The PDK used here is IHP SG13G2 with a modified .lib file: the timing, capacitance and power values were changed, while the .lef, .gds and wire RC files are unchanged. All results below are for the modified .lib, and differ from what the original PDK gives.

--- src/rtl/serial_frame_pkg.sv ---
// serial_frame_pkg: shared state type and sizing helpers for the serial frame demux
package serial_frame_pkg;
  typedef enum logic [2:0] {IDLE, PORT, LEN, DATA, STOP, ERROR} state_t;
  function automatic int num_ports(input int port_bits);
    return 1 << port_bits;
  endfunction
  function automatic int max3(input int a, input int b, input int c);
    return (a > b) ? ((a > c) ? a : c) : ((b > c) ? b : c);
  endfunction
  function automatic int frame_len(input int port_bits, input int len_bits, input int data_bits, input int n);
    return 2 + port_bits + len_bits + n * data_bits;
  endfunction
endpackage

--- src/rtl/serial_frame_demux_sipo.sv ---
// sipo_shifter: serial-in parallel-out shift register with enable and sync clear
module sipo_shifter #(
  parameter int WIDTH = 8
) (
  input  logic             clk,
  input  logic             reset,
  input  logic             clr,
  input  logic             en,
  input  logic             din,
  output logic [WIDTH-1:0] q
);
  // shift left so the first bit received ends up most significant
  always_ff @(posedge clk)
    if (reset || clr) q <= '0;
    else if (en) q <= {q[WIDTH-2:0], din};
endmodule

--- src/rtl/serial_frame_demux.sv ---
// serial_frame_demux: decodes framed serial messages into per-port parallel words
module serial_frame_demux
  import serial_frame_pkg::*;
#(
  parameter int PORT_BITS = 2,
  parameter int LEN_BITS  = 4,
  parameter int DATA_BITS = 8,
  parameter int CNT_BITS  = 8,
  localparam int NUM_PORTS = num_ports(PORT_BITS)
) (
  input  logic                 Clk,
  input  logic                 reset,
  input  logic                 serIn,
  output logic [DATA_BITS-1:0] dataOut,
  output logic [PORT_BITS-1:0] portSel,
  output logic [NUM_PORTS-1:0] outValid,
  output logic                 busy,
  output logic                 done,
  output logic                 error,
  output logic [CNT_BITS-1:0]  errCount
);
  localparam int W  = max3(PORT_BITS, LEN_BITS, DATA_BITS);
  localparam int BW = $clog2(W) + 1;
  state_t state;
  logic [W-1:0] sh;
  logic [W-1:0] nxt;
  logic [BW-1:0] bcnt;
  logic [LEN_BITS-1:0] wcnt;
  logic shift_en, last, unused_msb;
  assign shift_en = state inside {PORT, LEN, DATA};
  assign nxt = {sh[W-2:0], serIn};
  assign unused_msb = sh[W-1];
  sipo_shifter #(.WIDTH(W)) u_sipo (
    .clk(Clk),
    .reset(reset),
    .clr(state == IDLE || state == ERROR),
    .en(shift_en),
    .din(serIn),
    .q(sh)
  );
  // the field currently being shifted ends on this cycle's bit
  always_comb last = (state == PORT) ? bcnt == BW'(PORT_BITS - 1) :
                     (state == LEN)  ? bcnt == BW'(LEN_BITS - 1) :
                                       bcnt == BW'(DATA_BITS - 1);
  // frame sequencing, word assembly and error accounting
  always_ff @(posedge Clk)
    if (reset) begin
      state    <= IDLE;
      dataOut  <= '0;
      portSel  <= '0;
      outValid <= '0;
      busy     <= 1'b0;
      done     <= 1'b0;
      error    <= 1'b0;
      errCount <= '0;
      bcnt     <= '0;
      wcnt     <= '0;
    end else begin
      outValid <= '0;
      done     <= 1'b0;
      bcnt     <= (shift_en && !last) ? bcnt + BW'(1) : '0;
      case (state)
        IDLE: if (!serIn) begin
          state <= PORT;
          busy  <= 1'b1;
        end
        PORT: if (last) begin
          portSel <= nxt[PORT_BITS-1:0];
          state   <= LEN;
        end
        LEN: if (last) begin
          wcnt  <= nxt[LEN_BITS-1:0];
          state <= (nxt[LEN_BITS-1:0] == '0) ? STOP : DATA;
        end
        DATA: if (last) begin
          dataOut  <= nxt[DATA_BITS-1:0];
          outValid <= NUM_PORTS'(1) << portSel;
          wcnt     <= wcnt - LEN_BITS'(1);
          state    <= (wcnt == LEN_BITS'(1)) ? STOP : DATA;
        end
        STOP: if (serIn) begin
          done  <= 1'b1;
          busy  <= 1'b0;
          state <= IDLE;
        end else begin
          error    <= 1'b1;
          errCount <= (errCount == '1) ? errCount : errCount + CNT_BITS'(1);
          state    <= ERROR;
        end
        ERROR: if (serIn) begin
          error <= 1'b0;
          busy  <= 1'b0;
          state <= IDLE;
        end
        default: state <= IDLE;
      endcase
    end
endmodule
--- config.mk ---
export PLATFORM = ihp-sg13g2
export DESIGN_NAME = serial_frame_demux
export DESIGN_NICKNAME = d
export VERILOG_FILES = /design/src/rtl/serial_frame_pkg.sv /design/src/rtl/serial_frame_demux_sipo.sv /design/src/rtl/serial_frame_demux.sv
export SDC_FILE = /design/constraint.sdc
export NUM_CORES = 1
export LEC_CHECK = 0
export BUFFER_PORTS_ARGS = -buffer_cell sg13g2_buf_4
export CELL_PAD_IN_SITES_DETAIL_PLACEMENT = 0
export CELL_PAD_IN_SITES_GLOBAL_PLACEMENT = 2
export CORE_UTILIZATION = 30
export DETAILED_ROUTE_END_ITERATION = 10
export LIB_FILES = /design/modified/sg13g2_stdcell_typ_1p20V_25C.lib
export PLACE_DENSITY = 0.74
export SLEW_MARGIN = 30
export SYNTH_ARGS = -nofsm -noshare
export SYNTH_HDL_FRONTEND = slang
export SYNTH_SLANG_ARGS = --single-unit
--- constraint.sdc ---
create_clock -name Clk -period 1.4 [get_ports Clk]
set_input_delay 0.35 -clock Clk [delete_from_list [all_inputs] [get_ports Clk]]
set_output_delay 0.35 -clock Clk [all_outputs]
set_load 0.01 [all_outputs]
--- ihp-sg13g2_excerpts/config.mk ---
# Excerpt of ihp-sg13g2/config.mk
# The design's config.mk overrides what is set with ?=.
export DONT_USE_CELLS += \
sg13g2_lgcp_1 \
sg13g2_sighold \
sg13g2_slgcp_1 \
sg13g2_dfrbp_2
export IO_PLACER_V ?= Metal2
export IO_PLACER_H ?= Metal3
export CORE_MARGIN ?= 17.5
export PLACE_DENSITY ?= 0.65
export MIN_ROUTING_LAYER    ?= Metal2
export MAX_ROUTING_LAYER    ?= Metal5
--- ihp-sg13g2_excerpts/tech.lef ---
# Excerpt of ihp-sg13g2/lef/sg13g2_tech.lef
LAYER Metal1
  TYPE ROUTING ;
  DIRECTION HORIZONTAL ;
  PITCH 0.42 ;
  WIDTH 0.16 ;
END Metal1
LAYER Metal2
  TYPE ROUTING ;
  DIRECTION VERTICAL ;
  PITCH 0.48 ;
  WIDTH 0.20 ;
END Metal2
LAYER Metal3
  TYPE ROUTING ;
  DIRECTION HORIZONTAL ;
  PITCH 0.42 ;
  WIDTH 0.20 ;
END Metal3
LAYER Metal4
  TYPE ROUTING ;
  DIRECTION VERTICAL ;
  PITCH 0.48 ;
  WIDTH 0.20 ;
END Metal4
LAYER Metal5
  TYPE ROUTING ;
  DIRECTION HORIZONTAL ;
  PITCH 0.42 ;
  WIDTH 0.20 ;
END Metal5
# Excerpt of ihp-sg13g2/lef/sg13g2_stdcell.lef
SITE CoreSite
  CLASS CORE ;
  SIZE 0.48 BY 3.78 ;
END CoreSite
--- ihp-sg13g2_excerpts/setRC.tcl ---
# Excerpt of ihp-sg13g2/setRC.tcl
# kohm/um and pF/um, for estimates until the routed wires are extracted.
set_layer_rc -layer Metal2 -resistance 2.53519E-03 -capacitance 1.69121E-04
set_layer_rc -layer Metal3 -resistance 1.54329E-03 -capacitance 1.82832E-04
set_layer_rc -layer Metal4 -resistance 6.31424E-04 -capacitance 1.66454E-04
set_layer_rc -layer Metal5 -resistance 6.84051E-04 -capacitance 8.57431E-05
set_wire_rc -signal -resistance 2.07259E-03 -capacitance 1.73072E-04
set_wire_rc -clock -resistance 2.48603E-03 -capacitance 1.44812E-04
--- ihp-sg13g2_excerpts/modified/cells.lib ---
/* modified .lib (not the original values) */
/* Excerpt of the modified library that the flow read. Cells: for some kinds of gate, the type with
   the most total area after synthesis (run 1). Some cells of the worst setup path after synthesis
   (run 1) are included. Delay tables are given for some arcs of that path, cut to the rows and
   columns near its slews and loads. Further tables are examples, with their first few index points
   only. Other cells, attributes and tables are omitted. */
/* /design/modified/sg13g2_stdcell_typ_1p20V_25C.lib (modified) */
library (sg13g2_stdcell_typ_1p20V_25C) {
  delay_model : table_lookup;
  capacitive_load_unit (1,pf);
  leakage_power_unit : "1pW";
  time_unit : "1ns";
  voltage_unit : "1V";
  nom_voltage : 1.2;
  power_lut_template (POWER_7x7ds1) {
    variable_1 : input_transition_time;
    variable_2 : total_output_net_capacitance;
  }
  lu_table_template (TIMING_DELAY_7x7ds1) {
    variable_1 : input_net_transition;
    variable_2 : total_output_net_capacitance;
  }
  power_lut_template (passive_POWER_7x1ds1) {
    variable_1 : input_transition_time;
  }
  cell (sg13g2_a21oi_1) {
    area : 9.072;
    cell_leakage_power : 169.426;
    pin (Y) {
      direction : "output";
      function : "!((A1*A2)+B1)";
      timing () {
        related_pin : "A1";
        timing_sense : negative_unate;
        timing_type : combinational;
        cell_rise (TIMING_DELAY_7x7ds1) {
          index_1 ("0.0186, 0.0966, 0.174");
          index_2 ("0.001, 0.0234");
          values ( \
            "0.0445647, 0.169768", \
            "0.0690154, 0.200604", \
            "0.0823998, 0.226529" \
          );
        }
      }
      internal_power () {
        related_pin : "B1";
        rise_power (POWER_7x7ds1) {
          index_1 ("0.0186, 0.0966");
          index_2 ("0.001, 0.0234");
          values ( \
            "0.00377017, 0.0045224", \
            "0.00367024, 0.00410402" \
          );
        }
      }
    }
    pin (A1) {
      direction : "input";
      capacitance : 0.00241114;
    }
    pin (A2) {
      direction : "input";
      capacitance : 0.00243959;
    }
    pin (B1) {
      direction : "input";
      capacitance : 0.00230263;
    }
  }
  cell (sg13g2_and2_1) {
    area : 9.072;
    cell_leakage_power : 159.628;
    pin (X) {
      direction : "output";
      function : "(A*B)";
    }
    pin (A) {
      direction : "input";
      capacitance : 0.00180522;
    }
    pin (B) {
      direction : "input";
      capacitance : 0.00180065;
    }
  }
  cell (sg13g2_and4_1) {
    area : 14.5152;
    pin (X) {
      direction : "output";
      function : "(A*B*C*D)";
      timing () {
        related_pin : "D";
        timing_sense : positive_unate;
        timing_type : combinational;
        cell_rise (TIMING_DELAY_7x7ds1) {
          index_1 ("0.0966, 0.174");
          index_2 ("0.001, 0.0234");
          values ( \
            "0.212876, 0.318577", \
            "0.238947, 0.345976" \
          );
        }
      }
    }
    pin (A) {
      direction : "input";
      capacitance : 0.00168254;
    }
    pin (B) {
      direction : "input";
      capacitance : 0.00177201;
    }
    pin (C) {
      direction : "input";
      capacitance : 0.00176874;
    }
    pin (D) {
      direction : "input";
      capacitance : 0.0017744;
    }
  }
  cell (sg13g2_buf_8) {
    area : 23.5872;
    cell_leakage_power : 1461.58;
    pin (X) {
      direction : "output";
      function : "A";
      timing () {
        related_pin : "A";
        timing_sense : positive_unate;
        timing_type : combinational;
        cell_fall (TIMING_DELAY_7x7ds1) {
          index_1 ("0.0186, 0.0966, 0.174");
          index_2 ("0.001, 0.1872");
          values ( \
            "0.0592584, 0.120869", \
            "0.0941861, 0.156934", \
            "0.117441, 0.182223" \
          );
        }
      }
    }
    pin (A) {
      direction : "input";
      capacitance : 0.00685262;
    }
  }
  cell (sg13g2_dfrbpq_1) {
    area : 48.9888;
    cell_leakage_power : 1077.19;
    pin (Q) {
      direction : "output";
      function : "IQ";
      timing () {
        related_pin : "CLK";
        timing_sense : non_unate;
        timing_type : rising_edge;
        cell_rise (TIMING_DELAY_7x7ds1) {
          index_1 ("0.0186, 0.0966, 0.174");
          index_2 ("0.001, 0.0234, 0.039");
          values ( \
            "0.139118, 0.197185, 0.235736", \
            "0.172556, 0.231135, 0.269789", \
            "0.195401, 0.253873, 0.292517" \
          );
        }
      }
    }
    pin (CLK) {
      direction : "input";
      capacitance : 0.00268659;
      internal_power () {
        rise_power (passive_POWER_7x1ds1) {
          index_1 ("0.0186, 0.0966, 0.174");
          values ( \
            "0.0173435, 0.016737, 0.0167784" \
          );
        }
      }
    }
    pin (D) {
      direction : "input";
      capacitance : 0.00137703;
    }
    pin (RESET_B) {
      direction : "input";
      capacitance : 0.00493406;
    }
    ff (IQ,IQN) {
      clear : "RESET_B'";
      clocked_on : "CLK";
      next_state : "D";
    }
  }
  cell (sg13g2_inv_1) {
    area : 5.4432;
    cell_leakage_power : 112.146;
    pin (Y) {
      direction : "output";
      function : "!(A)";
      timing () {
        related_pin : "A";
        timing_sense : negative_unate;
        timing_type : combinational;
        cell_rise (TIMING_DELAY_7x7ds1) {
          index_1 ("0.0186, 0.0966, 0.174");
          index_2 ("0.001, 0.0234, 0.039");
          values ( \
            "0.0224155, 0.0925376, 0.139669", \
            "0.0434184, 0.138843, 0.187853", \
            "0.0539106, 0.175523, 0.230248" \
          );
        }
      }
    }
    pin (A) {
      direction : "input";
      capacitance : 0.00255203;
    }
  }
  cell (sg13g2_mux2_1) {
    area : 18.144;
    cell_leakage_power : 408.923;
    pin (X) {
      direction : "output";
      function : "(!S*A0)+(S*A1)";
      timing () {
        related_pin : "A0";
        timing_sense : positive_unate;
        timing_type : combinational;
        cell_rise (TIMING_DELAY_7x7ds1) {
          index_1 ("0.0186, 0.0966, 0.174");
          index_2 ("0.001, 0.0234");
          values ( \
            "0.0793178, 0.150218", \
            "0.114972, 0.186207", \
            "0.139235, 0.211366" \
          );
        }
      }
    }
    pin (A0) {
      direction : "input";
      capacitance : 0.00205761;
    }
    pin (A1) {
      direction : "input";
      capacitance : 0.00213461;
    }
    pin (S) {
      direction : "input";
      capacitance : 0.00373723;
    }
  }
  cell (sg13g2_nand2_1) {
    area : 7.2576;
    cell_leakage_power : 162.491;
    pin (Y) {
      direction : "output";
      function : "!(A*B)";
      internal_power () {
        related_pin : "B";
        rise_power (POWER_7x7ds1) {
          index_1 ("0.0186, 0.0966");
          index_2 ("0.001, 0.0234, 0.039");
          values ( \
            "0.00199488, 0.00214576, 0.00212052", \
            "0.00183887, 0.00200654, 0.00201186" \
          );
        }
      }
    }
    pin (A) {
      direction : "input";
      capacitance : 0.00288593;
    }
    pin (B) {
      direction : "input";
      capacitance : 0.00297812;
    }
  }
  cell (sg13g2_nand3b_1) {
    area : 12.7008;
    pin (Y) {
      direction : "output";
      function : "!(!A_N*B*C)";
      timing () {
        related_pin : "C";
        timing_sense : negative_unate;
        timing_type : combinational;
        cell_fall (TIMING_DELAY_7x7ds1) {
          index_1 ("0.0186, 0.0966, 0.174");
          index_2 ("0.001, 0.0234");
          values ( \
            "0.0596324, 0.194348", \
            "0.0843695, 0.224681", \
            "0.100911, 0.250498" \
          );
        }
      }
    }
    pin (A_N) {
      direction : "input";
      capacitance : 0.00222256;
    }
    pin (B) {
      direction : "input";
      capacitance : 0.00297309;
    }
    pin (C) {
      direction : "input";
      capacitance : 0.00298984;
    }
  }
  cell (sg13g2_nor2_1) {
    area : 7.2576;
    cell_leakage_power : 108.63;
    pin (Y) {
      direction : "output";
      function : "!(A+B)";
    }
    pin (A) {
      direction : "input";
      capacitance : 0.00273661;
    }
    pin (B) {
      direction : "input";
      capacitance : 0.00262715;
    }
  }
  cell (sg13g2_nor2b_1) {
    area : 9.072;
    pin (Y) {
      direction : "output";
      function : "!(A+!B_N)";
      timing () {
        related_pin : "B_N";
        timing_sense : positive_unate;
        timing_type : combinational;
        cell_fall (TIMING_DELAY_7x7ds1) {
          index_1 ("0.0186, 0.0966");
          index_2 ("0.001, 0.0234");
          values ( \
            "0.071893, 0.137761", \
            "0.112635, 0.179944" \
          );
        }
      }
    }
    pin (A) {
      direction : "input";
      capacitance : 0.00263113;
    }
    pin (B_N) {
      direction : "input";
      capacitance : 0.00203934;
    }
  }
  cell (sg13g2_nor3_2) {
    area : 16.3296;
    pin (Y) {
      direction : "output";
      function : "!(A+B+C)";
      timing () {
        related_pin : "A";
        timing_sense : negative_unate;
        timing_type : combinational;
        cell_rise (TIMING_DELAY_7x7ds1) {
          index_1 ("0.0186, 0.0966");
          index_2 ("0.001, 0.0468, 0.078");
          values ( \
            "0.0851809, 0.334906, 0.502431", \
            "0.115766, 0.368283, 0.536414" \
          );
        }
      }
    }
    pin (A) {
      direction : "input";
      capacitance : 0.00518372;
    }
    pin (B) {
      direction : "input";
      capacitance : 0.00517662;
    }
    pin (C) {
      direction : "input";
      capacitance : 0.00501466;
    }
  }
  cell (sg13g2_o21ai_1) {
    area : 9.072;
    cell_leakage_power : 203.89;
    pin (Y) {
      direction : "output";
      function : "!((A1+A2)*B1)";
      timing () {
        related_pin : "A1";
        timing_sense : negative_unate;
        timing_type : combinational;
        cell_rise (TIMING_DELAY_7x7ds1) {
          index_1 ("0.0186, 0.0966, 0.174");
          index_2 ("0.001, 0.0234, 0.039");
          values ( \
            "0.0594889, 0.199028, 0.294576", \
            "0.08486, 0.227868, 0.323668", \
            "0.101357, 0.252551, 0.348701" \
          );
        }
      }
    }
    pin (A1) {
      direction : "input";
      capacitance : 0.00316926;
    }
    pin (A2) {
      direction : "input";
      capacitance : 0.00314016;
    }
    pin (B1) {
      direction : "input";
      capacitance : 0.00301705;
    }
  }
  cell (sg13g2_or2_1) {
    area : 9.072;
    cell_leakage_power : 206.811;
    pin (X) {
      direction : "output";
      function : "(A+B)";
      timing () {
        related_pin : "A";
        timing_sense : positive_unate;
        timing_type : combinational;
        cell_rise (TIMING_DELAY_7x7ds1) {
          index_1 ("0.0186, 0.0966");
          index_2 ("0.001, 0.0234, 0.039");
          values ( \
            "0.0496027, 0.10766, 0.145881", \
            "0.0823068, 0.140825, 0.179092" \
          );
        }
      }
    }
    pin (A) {
      direction : "input";
      capacitance : 0.00182687;
    }
    pin (B) {
      direction : "input";
      capacitance : 0.00169987;
    }
  }
  cell (sg13g2_tiehi) {
    area : 7.2576;
    cell_leakage_power : 66.776;
    pin (L_HI) {
      direction : "output";
      function : "1";
    }
  }
  cell (sg13g2_xnor2_1) {
    area : 14.5152;
    cell_leakage_power : 245.406;
    pin (Y) {
      direction : "output";
      function : "!(A^B)";
      timing () {
        related_pin : "A";
        timing_sense : non_unate;
        timing_type : combinational;
        cell_rise (TIMING_DELAY_7x7ds1) {
          index_1 ("0.0186, 0.0966");
          index_2 ("0.001, 0.0234, 0.039");
          values ( \
            "0.0533082, 0.182687, 0.27082", \
            "0.080299, 0.214211, 0.302701" \
          );
        }
      }
    }
    pin (A) {
      direction : "input";
      capacitance : 0.00427256;
    }
    pin (B) {
      direction : "input";
      capacitance : 0.00386712;
    }
  }
}
Results with the modified .lib:
### Cells and area after synthesis (run 1), for the excerpt's cell types

Instances and area:

| library cell | count | area of all instances (µm²) |
|---|---|---|
| dfrbpq_1 | 43 | 2106.5 |
| a21oi_1 | 29 | 263.1 |
| nand2_1 | 31 | 225.0 |
| nor2_1 | 25 | 181.4 |
| xnor2_1 | 9 | 130.6 |
| buf_8 | 5 | 117.9 |
| o21ai_1 | 13 | 117.9 |
| inv_1 | 13 | 70.8 |
| and2_1 | 6 | 54.4 |
| nor2b_1 | 6 | 54.4 |
| and4_1 | 3 | 43.5 |
| nand3b_1 | 3 | 38.1 |
| mux2_1 | 2 | 36.3 |
| nor3_2 | 2 | 32.7 |
| or2_1 | 2 | 18.1 |
| tiehi | 1 | 7.3 |
| types not in the excerpt (13) | 61 | 598.7 |
| total | 254 | 4096.8 |

### Slew, load and delay along the worst setup path after synthesis (run 1)

Ideal clock, no wire load.

| launch | value |
|---|---|
| path type | input port to flip-flop |
| arrival at the input port | 0.3500 ns |

Arcs:

| library cell | timing arc | transitions | slew at the input (ns) | load (pF) | cell delay (ns) |
|---|---|---|---|---|---|
| buf_8 | A -> X | fall -> fall | 0.0000 | 0.0242 | 0.0586 |
| nor3_2 | A -> Y | fall -> rise | 0.0226 | 0.0113 | 0.1431 |
| and4_1 | D -> X | rise -> rise | 0.1300 | 0.0089 | 0.2616 |
| nand3b_1 | C -> Y | rise -> fall | 0.0785 | 0.0020 | 0.0849 |
| nor2b_1 | B_N -> Y | fall -> fall | 0.0508 | 0.0014 | 0.0898 |

| at the end point | value |
|---|---|
| data arrival time | 0.9880 ns |
| data required time | 1.2935 ns |
| path slack | 0.3055 ns |

Results with the modified .lib:
==> metrics.csv, run 1 <==
metric,value,unit
Flop pwr share,72.2,%
I/O Buffers,27,
Max Cap Violations,0,
Max Buffers Root-to-Sink,2,
power density over the cells,742,nW/um^2
share of layout cells above drive strength 1,13.5,%
Clk network pwr share,23.9,%
worst-margin pin slew,0.248,ns
"Worst Setup Slack, final",0.263,ns
wire per inst,21.6,um
Hold WC Path Type,flip-flop to flip-flop,
Synth top cells by count,"dfrbpq_1 (43), nand2_1 (31), a21oi_1 (29)",
register area share after synthesis,51.4,%
crit path cell chain,buf_1 > and4_1 > o21ai_1 > o21ai_1 > a21oi_1 > nor4_1,
Worst Hold Margin,0.269,ns
fmax,879,MHz
n_diodes,0,
Int Pwr,3.29,mW
slowest cell on the critical path,dfrbpq_1,
total negative slack,0,ns
Final Util,37.5,%
"most used cell, CP",o21ai_1,
Yosys cell types,29,
post-layout minimum cycle time,1.14,ns
largest net degree at the start of global routing,9,
static leakage,653,nW
WP data required,1.47,ns
Pins Over Slew Limit,0,
total number of vias,1847,
total routed wirelength,7.39,mm
CP peak stage delay,0.24,ns
Detail Placement HPWL,5.68,mm
pre-CTS setup slack,0.178,ns
Num Clock Sinks,43,
YS warnings,1,
Pre-antenna DRT Iters,4,
Setup CP Type,flip-flop to flip-flop,
Final Hold Vio Count,0,
Worst Setup End Kind,flip-flop,
max-fanout violation count,0,
clk slew on worst S/H paths,0.04,ns
status,"finished, final reports clean",
area delta synth->final,20.4,%
maximum VDD drop,6160,uV
top cell type's share of synthesized area,51.4,%
tap cells,0,
initial antenna violation count,0,
gr usage total,4.57,%
1st-iter DRT viols,51,
Comb power frac,3.9,%
routability cong.,0.473,
total die area,23100,um^2
row count,30,
Initial Util,31.1,%
Worst EP arrival,1.21,ns
post-layout instance area,4930,um^2
# Post-CTS Setup Buffers,0,
largest cells by area after synthesis,"dfrbpq_1 (51%), a21oi_1 (6.4%), nand2_1 (5.5%), nand3_1 (4.7%), nor2_1 (4.4%)",
Post-CTS Resized,0,
cell count after synthesis,254,
Mean Syn Cell Area,16.1,um^2
clock skew,0.00447,ns
Sw Ratio,10.2,%
Synth Cell Area,4100,um^2
vias in the first global route,1889,
Yosys reg bits,43,
CP startpoint kind,flip-flop,
Die Y,152,um
DRC,0,
setup violators final,0,
NumNets Final,342,
RSZ-0062 raised after global routing,false,
worst-path fanout max,7,
Clock Latency Late Sink,0.21,ns
CTS tree,done,
GR Layer Usage Metal2,11.2,%
DP Area,4730,um^2
Routed Antenna Nets,0,
grt Metal3 use,7.55,%
FILL cells,871,
hold_buf cts,0,
Net Sw Power,372,uW
ys flop type,dfrbpq_1,
die width,152,um
Final Cycle Share,81.2,%
top-count cell post-synth,dfrbpq_1,
GRT overflow,0,
Max transition margin,90.1,%
I/O pin count,28,
core region area,13200,um^2
most crowded layer after global routing,Metal2,
H-tree levels,3,
cts bufs inserted,9,
first-pass GRT wire length,11.9,mm
Global Route Metal4 Usage,0,%
Root Buffer,buf_4,
Yosys top cell by area,dfrbpq_1,
vias per cell,5.40,
==> worst paths after layout <==
check	from	slack [ns]	cells past startpoint	to
worst max-delay path	state[0]$_SDFFE_PP0P_	0.26	6	state[0]$_SDFFE_PP0P_
worst max register to register	state[0]$_SDFFE_PP0P_	0.26	6	state[0]$_SDFFE_PP0P_
worst min-delay path	u_sipo.q[6]$_SDFFE_PP0P_	0.27	2	dataOut[7]$_SDFFE_PP0P_
worst min register to register	u_sipo.q[6]$_SDFFE_PP0P_	0.27	2	dataOut[7]$_SDFFE_PP0P_
==> state kept, by name (all words and copies together), names as in the netlist <==
register,flops
dataOut,8
errCount,8
u_sipo.q,7
bcnt,4
outValid,4
wcnt,4
state,3
portSel,2
busy,1
done,1
error,1
==> routing by layer <==
| metal | routed length (um) | up-vias |
|---|---|---|
| Metal5 | 0 | - |
| Metal4 | 67 | 0 |
| Metal3 | 3440 | 20 |
| Metal2 | 3890 | 804 |
| Metal1 | - | 1023 |
==> through the flow <==
step,power [mW],instances
2_1_floorplan,2.79,296
5_1_grt,3.76,342
4_1_cts,3.69,342
3_3_place_gp,2.82,328
6_report,3.66,342
3_5_place_dp,2.82,328
==> placed cells by master, fill, tap and decap left out, drive strengths merged, types with 8 or more instances in the layout <==
master	netlist	routed
a21oi	29	29
buf	17	63
dfrbpq	43	43
inv	13	13
nand2	31	31
nand3	21	21
nor2	27	27
nor4	8	8
o21ai	13	13
tiehi	1	43
xnor2	9	9
==> layout make-up <==
type / count / area (um^2) / share of cell area, %
clock buffer: 14 / 203 / 4.12
tie: 43 / 312 / 6.33
inverter: 13 / 70.8 / 1.43
multi-input combinational: 180 / 1690 / 34.2
timing repair buffer: 49 / 553 / 11.2
sequential: 43 / 2110 / 42.7
==> power groups by stage <==
stage / registers [mW] / logic (mW) / clock network [mW]
after floorplan: 2.67 / 0.120 / 0
after global placement: 2.68 / 0.142 / 0
after detailed placement: 2.68 / 0.141 / 0
after CTS: 2.64 / 0.142 / 0.910
after global routing: 2.64 / 0.160 / 0.956
final: 2.64 / 0.142 / 0.876
==> critical path, delay by kind of cell (launching register included) <==
kind	cells	cell delay, ns
compound gates	3	0.25
buf+inv	1	0.15
simple gates	2	0.36
flops	1	0.24
==> logic make-up (layout without fill, tap and decap cells) <==
kind of cell	count (synthesis)	in the layout	synth area share, %
and+or+nand+nor	124	124	26.9
AOI/OAI and AO/OA	45	45	10.2
DFF	43	43	51.4
buffers and inverters	30	76	7.22
xor gates and xnor gates	9	9	3.19
muxes	2	2	0.886
other	1	43	0.177
(Power assumes the default switching activity.)
==> run 2: changes to the inputs <==
--- a/config.mk
+++ b/config.mk
@@ -11,7 +11,7 @@
 export CORE_UTILIZATION = 30
 export DETAILED_ROUTE_END_ITERATION = 10
 export LIB_FILES = /design/modified/sg13g2_stdcell_typ_1p20V_25C.lib
-export PLACE_DENSITY = 0.74
+export PLACE_DENSITY = 0.77
 export SLEW_MARGIN = 30
 export SYNTH_ARGS = -nofsm -noshare
 export SYNTH_HDL_FRONTEND = slang
==> constraint.sdc (replaced) <==
create_clock -name Clk -period 1 [get_ports Clk]
set_input_delay 0.25 -clock Clk [delete_from_list [all_inputs] [get_ports Clk]]
set_output_delay 0.25 -clock Clk [all_outputs]
set_load 0.01 [all_outputs]
Results with the modified .lib:
==> metrics.csv, run 2 (synthesis gave the netlist of run 1 again) <==
metric,value,unit,change
status,"complete, but fails checks",,
failing checks,negative setup slack,,
n_diodes,0,,unchanged
Sw Ratio,10.3,%,+0.17 points
Clk network pwr share,23.5,%,-0.4 points
CP startpoint kind,flip-flop,,
CTS tree,done,,
Routed Antenna Nets,0,,unchanged
share of layout cells above drive strength 1,20.7,%,+7.2 points
hold_buf cts,0,,unchanged
fmax,974,MHz,+11%
pre-CTS setup slack,-0.0754,ns,-0.254 ns
reg2reg end,errCount[4]$_SDFFE_PP0P_,,
routability cong.,0.482,,+2.0%
die width,152,um,unchanged
total die area,23100,um^2,unchanged
tap cells,0,,unchanged
post-layout minimum cycle time,1.03,ns,-0.110 ns
Int Pwr,4.68,mW,+42%
worst-path fanout max,4,,-3
largest net degree at the start of global routing,9,,unchanged
initial antenna violation count,0,,unchanged
clock skew,0.00435,ns,-0.000128 ns
worst-margin pin slew,0.195,ns,-0.0540 ns
DRC,0,,unchanged
vias per cell,5.09,,-5.7%
total number of vias,2021,,+9.4%
Pre-antenna DRT Iters,4,,unchanged
GRT overflow,0,,unchanged
Max Cap Violations,0,,unchanged
register-to-register setup slack,-0.03,ns,-0.29 ns
I/O Buffers,27,,unchanged
Flop pwr share,70.8,%,-1.4 points
first-pass GRT wire length,13.2,mm,+10%
most frequent cells in the layout,"buf_1 (59), tiehi (43), buf_4 (42)",,
"commonest non-fill, non-tap cell in the layout",buf_1,,
Net Sw Power,540,uW,+45%
power density over the cells,956,nW/um^2,+29%
static leakage,630,nW,-3.5%
Die Y,152,um,unchanged
max-fanout violation count,0,,unchanged
1st-iter DRT viols,94,,+84%
Initial Util,31.1,%,unchanged
Top Registers,"dataOut (8), errCount (8), u_sipo.q (7)",,
Worst Setup End Kind,flip-flop,,
"Worst Setup Slack, final",-0.0269,ns,-0.290 ns
RSZ-0062 raised after global routing,true,,
wire per inst,20.2,um,-6.7%
clk slew on worst S/H paths,0.04,ns,about the same
gr usage total,5.02,%,+0.45 points
area delta synth->final,33.4,%,
Hold WC Path Type,input pin to flip-flop,,
I/O pin count,28,,unchanged
Worst EP arrival,1.13,ns,-0.08 ns
Final Hold Vio Count,0,,unchanged
final total power,5.23,mW,+43%
Max transition margin,92.2,%,+2.2 points
Final Cycle Share,103,%,+21 points
Num Clock Sinks,43,,unchanged
cts bufs inserted,9,,unchanged
Comb power frac,5.7,%,+1.8 points
H-tree levels,3,,unchanged
Max Buffers Root-to-Sink,2,,unchanged
Hold Path Stages,2,,unchanged
min-delay src,reset,,
Detail Placement HPWL,6.18,mm,+8.8%
Root Buffer,buf_4,,
WP data required,1.11,ns,-0.36 ns
FF-to-FF path depth,7,,+1
Pins Over Slew Limit,0,,unchanged
total routed wirelength,8.00,mm,+8.3%
Setup CP Type,flip-flop to flip-flop,,
Reg2Reg Launch Point,state[0]$_SDFFE_PP0P_,,
Clock Latency Late Sink,0.21,ns,about the same
Hold Path End,wcnt[2]$_SDFFE_PP0P_,,
maximum VDD drop,10500,uV,+70%
row count,30,,unchanged
vias in the first global route,2082,,+10%
setup violators final,6,,+6
core region area,13200,um^2,unchanged
NumNets Final,397,,+16%
run 2: how the worst max path moves through the flow:
stage | startpoint | to | cells past startpoint
2_1_floorplan | serIn | errCount[6]$_SDFFE_PP0P_ | 5
3_3_place_gp | serIn | errCount[4]$_SDFFE_PP0P_ | 6
3_5_place_dp | serIn | errCount[4]$_SDFFE_PP0P_ | 6
4_1_cts | errCount[1]$_SDFFE_PP0P_ | errCount[0]$_SDFFE_PP0P_ | 5
5_1_grt | state[0]$_SDFFE_PP0P_ | errCount[4]$_SDFFE_PP0P_ | 7
6_report | state[0]$_SDFFE_PP0P_ | errCount[4]$_SDFFE_PP0P_ | 7
run 2: critical path, cell delays in order (launching register included):
cell and delay, ns:
dfrbpq_2 0.18, buf_8 0.07, nor3_2 0.16, nand3_1 0.15
buf_2 0.10, nor3_2 0.09, xnor2_1 0.12, nor2_2 0.05
run 2: layout make-up:
class | instances | area (um^2)
tie | 43 | 312
sequential | 43 | 2120
timing repair buffer | 104 | 1000
clock buffer | 14 | 203
fill | 841 | 7710
multi-input combinational | 180 | 1760
inverter | 13 | 70.8
run 2: layer usage:
metal / part of all wire [%] / GRT usage (%) / up-vias / wire [um]
Metal1: - / - / 1135 / -
Metal2: 54 / 13.1 / 867 / 4350
Metal3: 44 / 7.65 / 19 / 3540
Metal4: 1.4 / 0 / 0 / 113
Metal5: 0 / 0 / - / 0
run 2: repair_timing:
item | 4_1_cts | 5_1_grt
endpoints found under the setup margin | 23 | 36
pin swaps | 2 | 14
resized for setup | 4 | 20
setup buffers | 1 | 12
endpoints found under the hold margin | 0 | 0
run 2: power groups by stage:
| stage | logic (mW) | clock network (mW) | registers (mW) |
|---|---|---|---|
| finish | 0.296 | 1.23 | 3.70 |
| global route | 0.328 | 1.34 | 3.70 |
| CTS | 0.259 | 1.27 | 3.69 |
| detailed placement | 0.257 | 0 | 3.74 |
| global placement | 0.257 | 0 | 3.74 |
| floorplan | 0.169 | 0 | 3.74 |
run 2: stage by stage:
step	area (um^2)	hold slack (ns)	utilization (%)	setup TNS (ns)	cells
finish	5470	0.196	41.5	-0.0901	397
global route	5470	0.178	41.5	-0.657	397
CTS	5280	0.192	40.1	-0.0360	385
detailed placement	5050	0.263	38.4	-0.400	370
global placement	5050	0.259	38.4	-0.0685	370
floorplan	4400	0.244	-	0	296
==> run 3: changes to the inputs <==
--- a/config.mk
+++ b/config.mk
@@ -8,10 +8,12 @@
 export BUFFER_PORTS_ARGS = -buffer_cell sg13g2_buf_4
 export CELL_PAD_IN_SITES_DETAIL_PLACEMENT = 0
 export CELL_PAD_IN_SITES_GLOBAL_PLACEMENT = 2
+export CORE_MARGIN = 24
 export CORE_UTILIZATION = 30
 export DETAILED_ROUTE_END_ITERATION = 10
+export GPL_TIMING_DRIVEN = 0
 export LIB_FILES = /design/modified/sg13g2_stdcell_typ_1p20V_25C.lib
-export PLACE_DENSITY = 0.77
+export PLACE_DENSITY = 0.74
 export SLEW_MARGIN = 30
 export SYNTH_ARGS = -nofsm -noshare
 export SYNTH_HDL_FRONTEND = slang
==> constraint.sdc (replaced) <==
create_clock -name Clk -period 1.3 [get_ports Clk]
set_input_delay 0.325 -clock Clk [delete_from_list [all_inputs] [get_ports Clk]]
set_output_delay 0.325 -clock Clk [all_outputs]
set_load 0.01 [all_outputs]
Results with the modified .lib:
==> metrics.csv, run 3 (synthesis gave the netlist of run 1 again) <==
metric,value,unit,change
status,"finished, final reports clean",,
Num Clock Sinks,43,,unchanged
Metal2 WL,4.56,mm,+4.9%
DR WL Metal3,3.77,mm,+6.5%
Reg area,2110,um^2,-0.43%
vias in the first global route,2058,,-1.2%
share of layout cells above drive strength 1,17.9,%,-2.8 points
final total power,3.99,mW,-24%
I/O Buffers,25,,-7.4%
Routed Antenna Nets,0,,unchanged
max-fanout violation count,0,,unchanged
Root Buffer,buf_4,,
Max transition margin,83.6,%,-8.6 points
CP startpoint kind,flip-flop,,
total number of vias,1901,,-5.9%
Cells after DPL,335,,-9.5%
Final Util,38.9,%,-2.6 points
maximum VDD drop,8620,uV,-18%
"most used cell, CP",buf_1,,
Multi-input gate area,1730,um^2,-2.0%
worst-path fanout max,8,,+4
Die Y,165,um,+8.6%
power density over the cells,777,nW/um^2,-19%
vias per cell,5.40,,+6.1%
1st-iter DRT viols,64,,-32%
Final Hold Vio Count,0,,unchanged
wire per inst,23.8,um,+18%
clock skew,0.00845,ns,+0.00410 ns
FILL cells,873,,+3.8%
Metal4 Wirelength,26,um,-77%
row count,30,,unchanged
Max Cap Violations,0,,unchanged
Pre-antenna DRT Iters,4,,unchanged
post-route insts no fill,352,,-11%
RSZ-0062 raised after global routing,false,,
Clock Latency Late Sink,0.21,ns,about the same
DRC,0,,unchanged
GRT overflow,0,,unchanged
DP Area,4870,um^2,-3.7%
core region area,13200,um^2,+0.41%
post-layout minimum cycle time,1.17,ns,+0.142 ns
Max Buffers Root-to-Sink,2,,unchanged
tap cells,0,,unchanged
total routed wirelength,8.36,mm,+4.4%
crit path cell chain,buf_4 > buf_1 > inv_1 > buf_1 > buf_1 > nor4_1,,
cts bufs inserted,9,,unchanged
Worst EP arrival,1.23,ns,+0.10 ns
WP data required,1.37,ns,+0.26 ns
initial antenna violation count,0,,unchanged
first-pass GRT wire length,13.7,mm,+3.7%
most frequent cells in the layout,"dfrbpq_1 (43), tiehi (43), buf_4 (41)",,
total negative slack,0,ns,+0.0901 ns
fmax,856,MHz,-12%
gr usage total,4.52,%,-0.50 points
Initial Util,31.0,%,-0.13 points
static leakage,648,nW,+2.9%
Top Registers,"dataOut (8), errCount (8), u_sipo.q (7)",,
CP bufs+invs,5,,+3
worst-margin pin slew,0.410,ns,+0.215 ns
clk slew on worst S/H paths,0.05,ns,about the same
Hold WC Path Type,flip-flop to flip-flop,,
CP peak stage delay,0.20,ns,+0.02 ns
NumNets Final,352,,-11%
area delta synth->final,25.5,%,
n_diodes,0,,unchanged
largest net degree at the start of global routing,9,,unchanged
Setup CP Type,flip-flop to flip-flop,,
Detail Placement HPWL,6.52,mm,+5.5%
"delay-heaviest family, CP",buffers and inverters,,
Final Cycle Share,89.9,%,-13 points
slowest cell on the critical path,nor4_1,,
I/O pin count,28,,unchanged
routability cong.,0.470,,-2.4%
Pins Over Slew Limit,0,,unchanged
post-layout instance area,5140,um^2,-6.0%
die width,165,um,+8.6%
CTS tree,done,,
setup violators final,0,,-6
total die area,27200,um^2,+18%
H-tree levels,3,,unchanged
Worst Setup End Kind,flip-flop,,
run 3: metal layers:
| layer | vias to the layer above | GRT usage (%) | share of wire, % |
|---|---|---|---|
| Metal1 | 1048 | - | - |
| Metal2 | 845 | 11.2 | 55 |
| Metal3 | 8 | 7.30 | 45 |
| Metal4 | 0 | 0 | 0.31 |
| Metal5 | - | 0 | 0 |
run 3: area by class of cell:
cell class / instances / area share [%]
plain buffers: 17 / 4.38
clock buffers: 14 / 3.95
inverters: 13 / 1.38
multi-input cells: 180 / 33.6
flip-flops and latches: 43 / 41.0
tie cells: 43 / 6.07
repair buffers: 42 / 9.64
run 3: path summary, 6_finish.rpt:
| path | from | to | depth (start not counted) | slack [ns] |
|---|---|---|---|---|
| worst max register to register | state[2]$_SDFFE_PP0P_ | done$_SDFF_PP0_ | 6 | 0.13 |
| worst min register to register | dataOut[4]$_SDFFE_PP0P_ | dataOut[4]$_SDFFE_PP0P_ | 2 | 0.27 |
| worst min-delay path | dataOut[4]$_SDFFE_PP0P_ | dataOut[4]$_SDFFE_PP0P_ | 2 | 0.27 |
| worst max-delay path | state[2]$_SDFFE_PP0P_ | done$_SDFF_PP0_ | 6 | 0.13 |
run 3: repair_timing:
item | 4_1_cts | 5_1_grt
hold endpoints to repair | 0 | 0
setup buffers | 1 | 2
gates resized for setup | 4 | 5
endpoints found under the setup margin | 9 | 13
hold buffers | 0 | 0
pin swaps | 1 | 3
run 3: report_power, final:
part | switching [mW] | internal, mW
sequential | 0.00856 | 2.83
clock | 0.316 | 0.644
combinational | 0.101 | 0.0903
run 3: worst register-to-register path, stage delays in order, from the launching register on:
cell	delay, ns
dfrbpq_1	0.16
buf_4	0.08
buf_1	0.15
inv_1	0.17
buf_1	0.11
buf_1	0.15
nor4_1	0.20
run 3: stage by stage:
stage	setup WS, ns	hold slack (ns)
6_report	0.131	0.268
4_1_cts	0.00505	0.256
2_1_floorplan	0.231	0.244
5_1_grt	0.0135	0.260
3_3_place_gp	0.0754	0.258
3_5_place_dp	-0.125	0.260
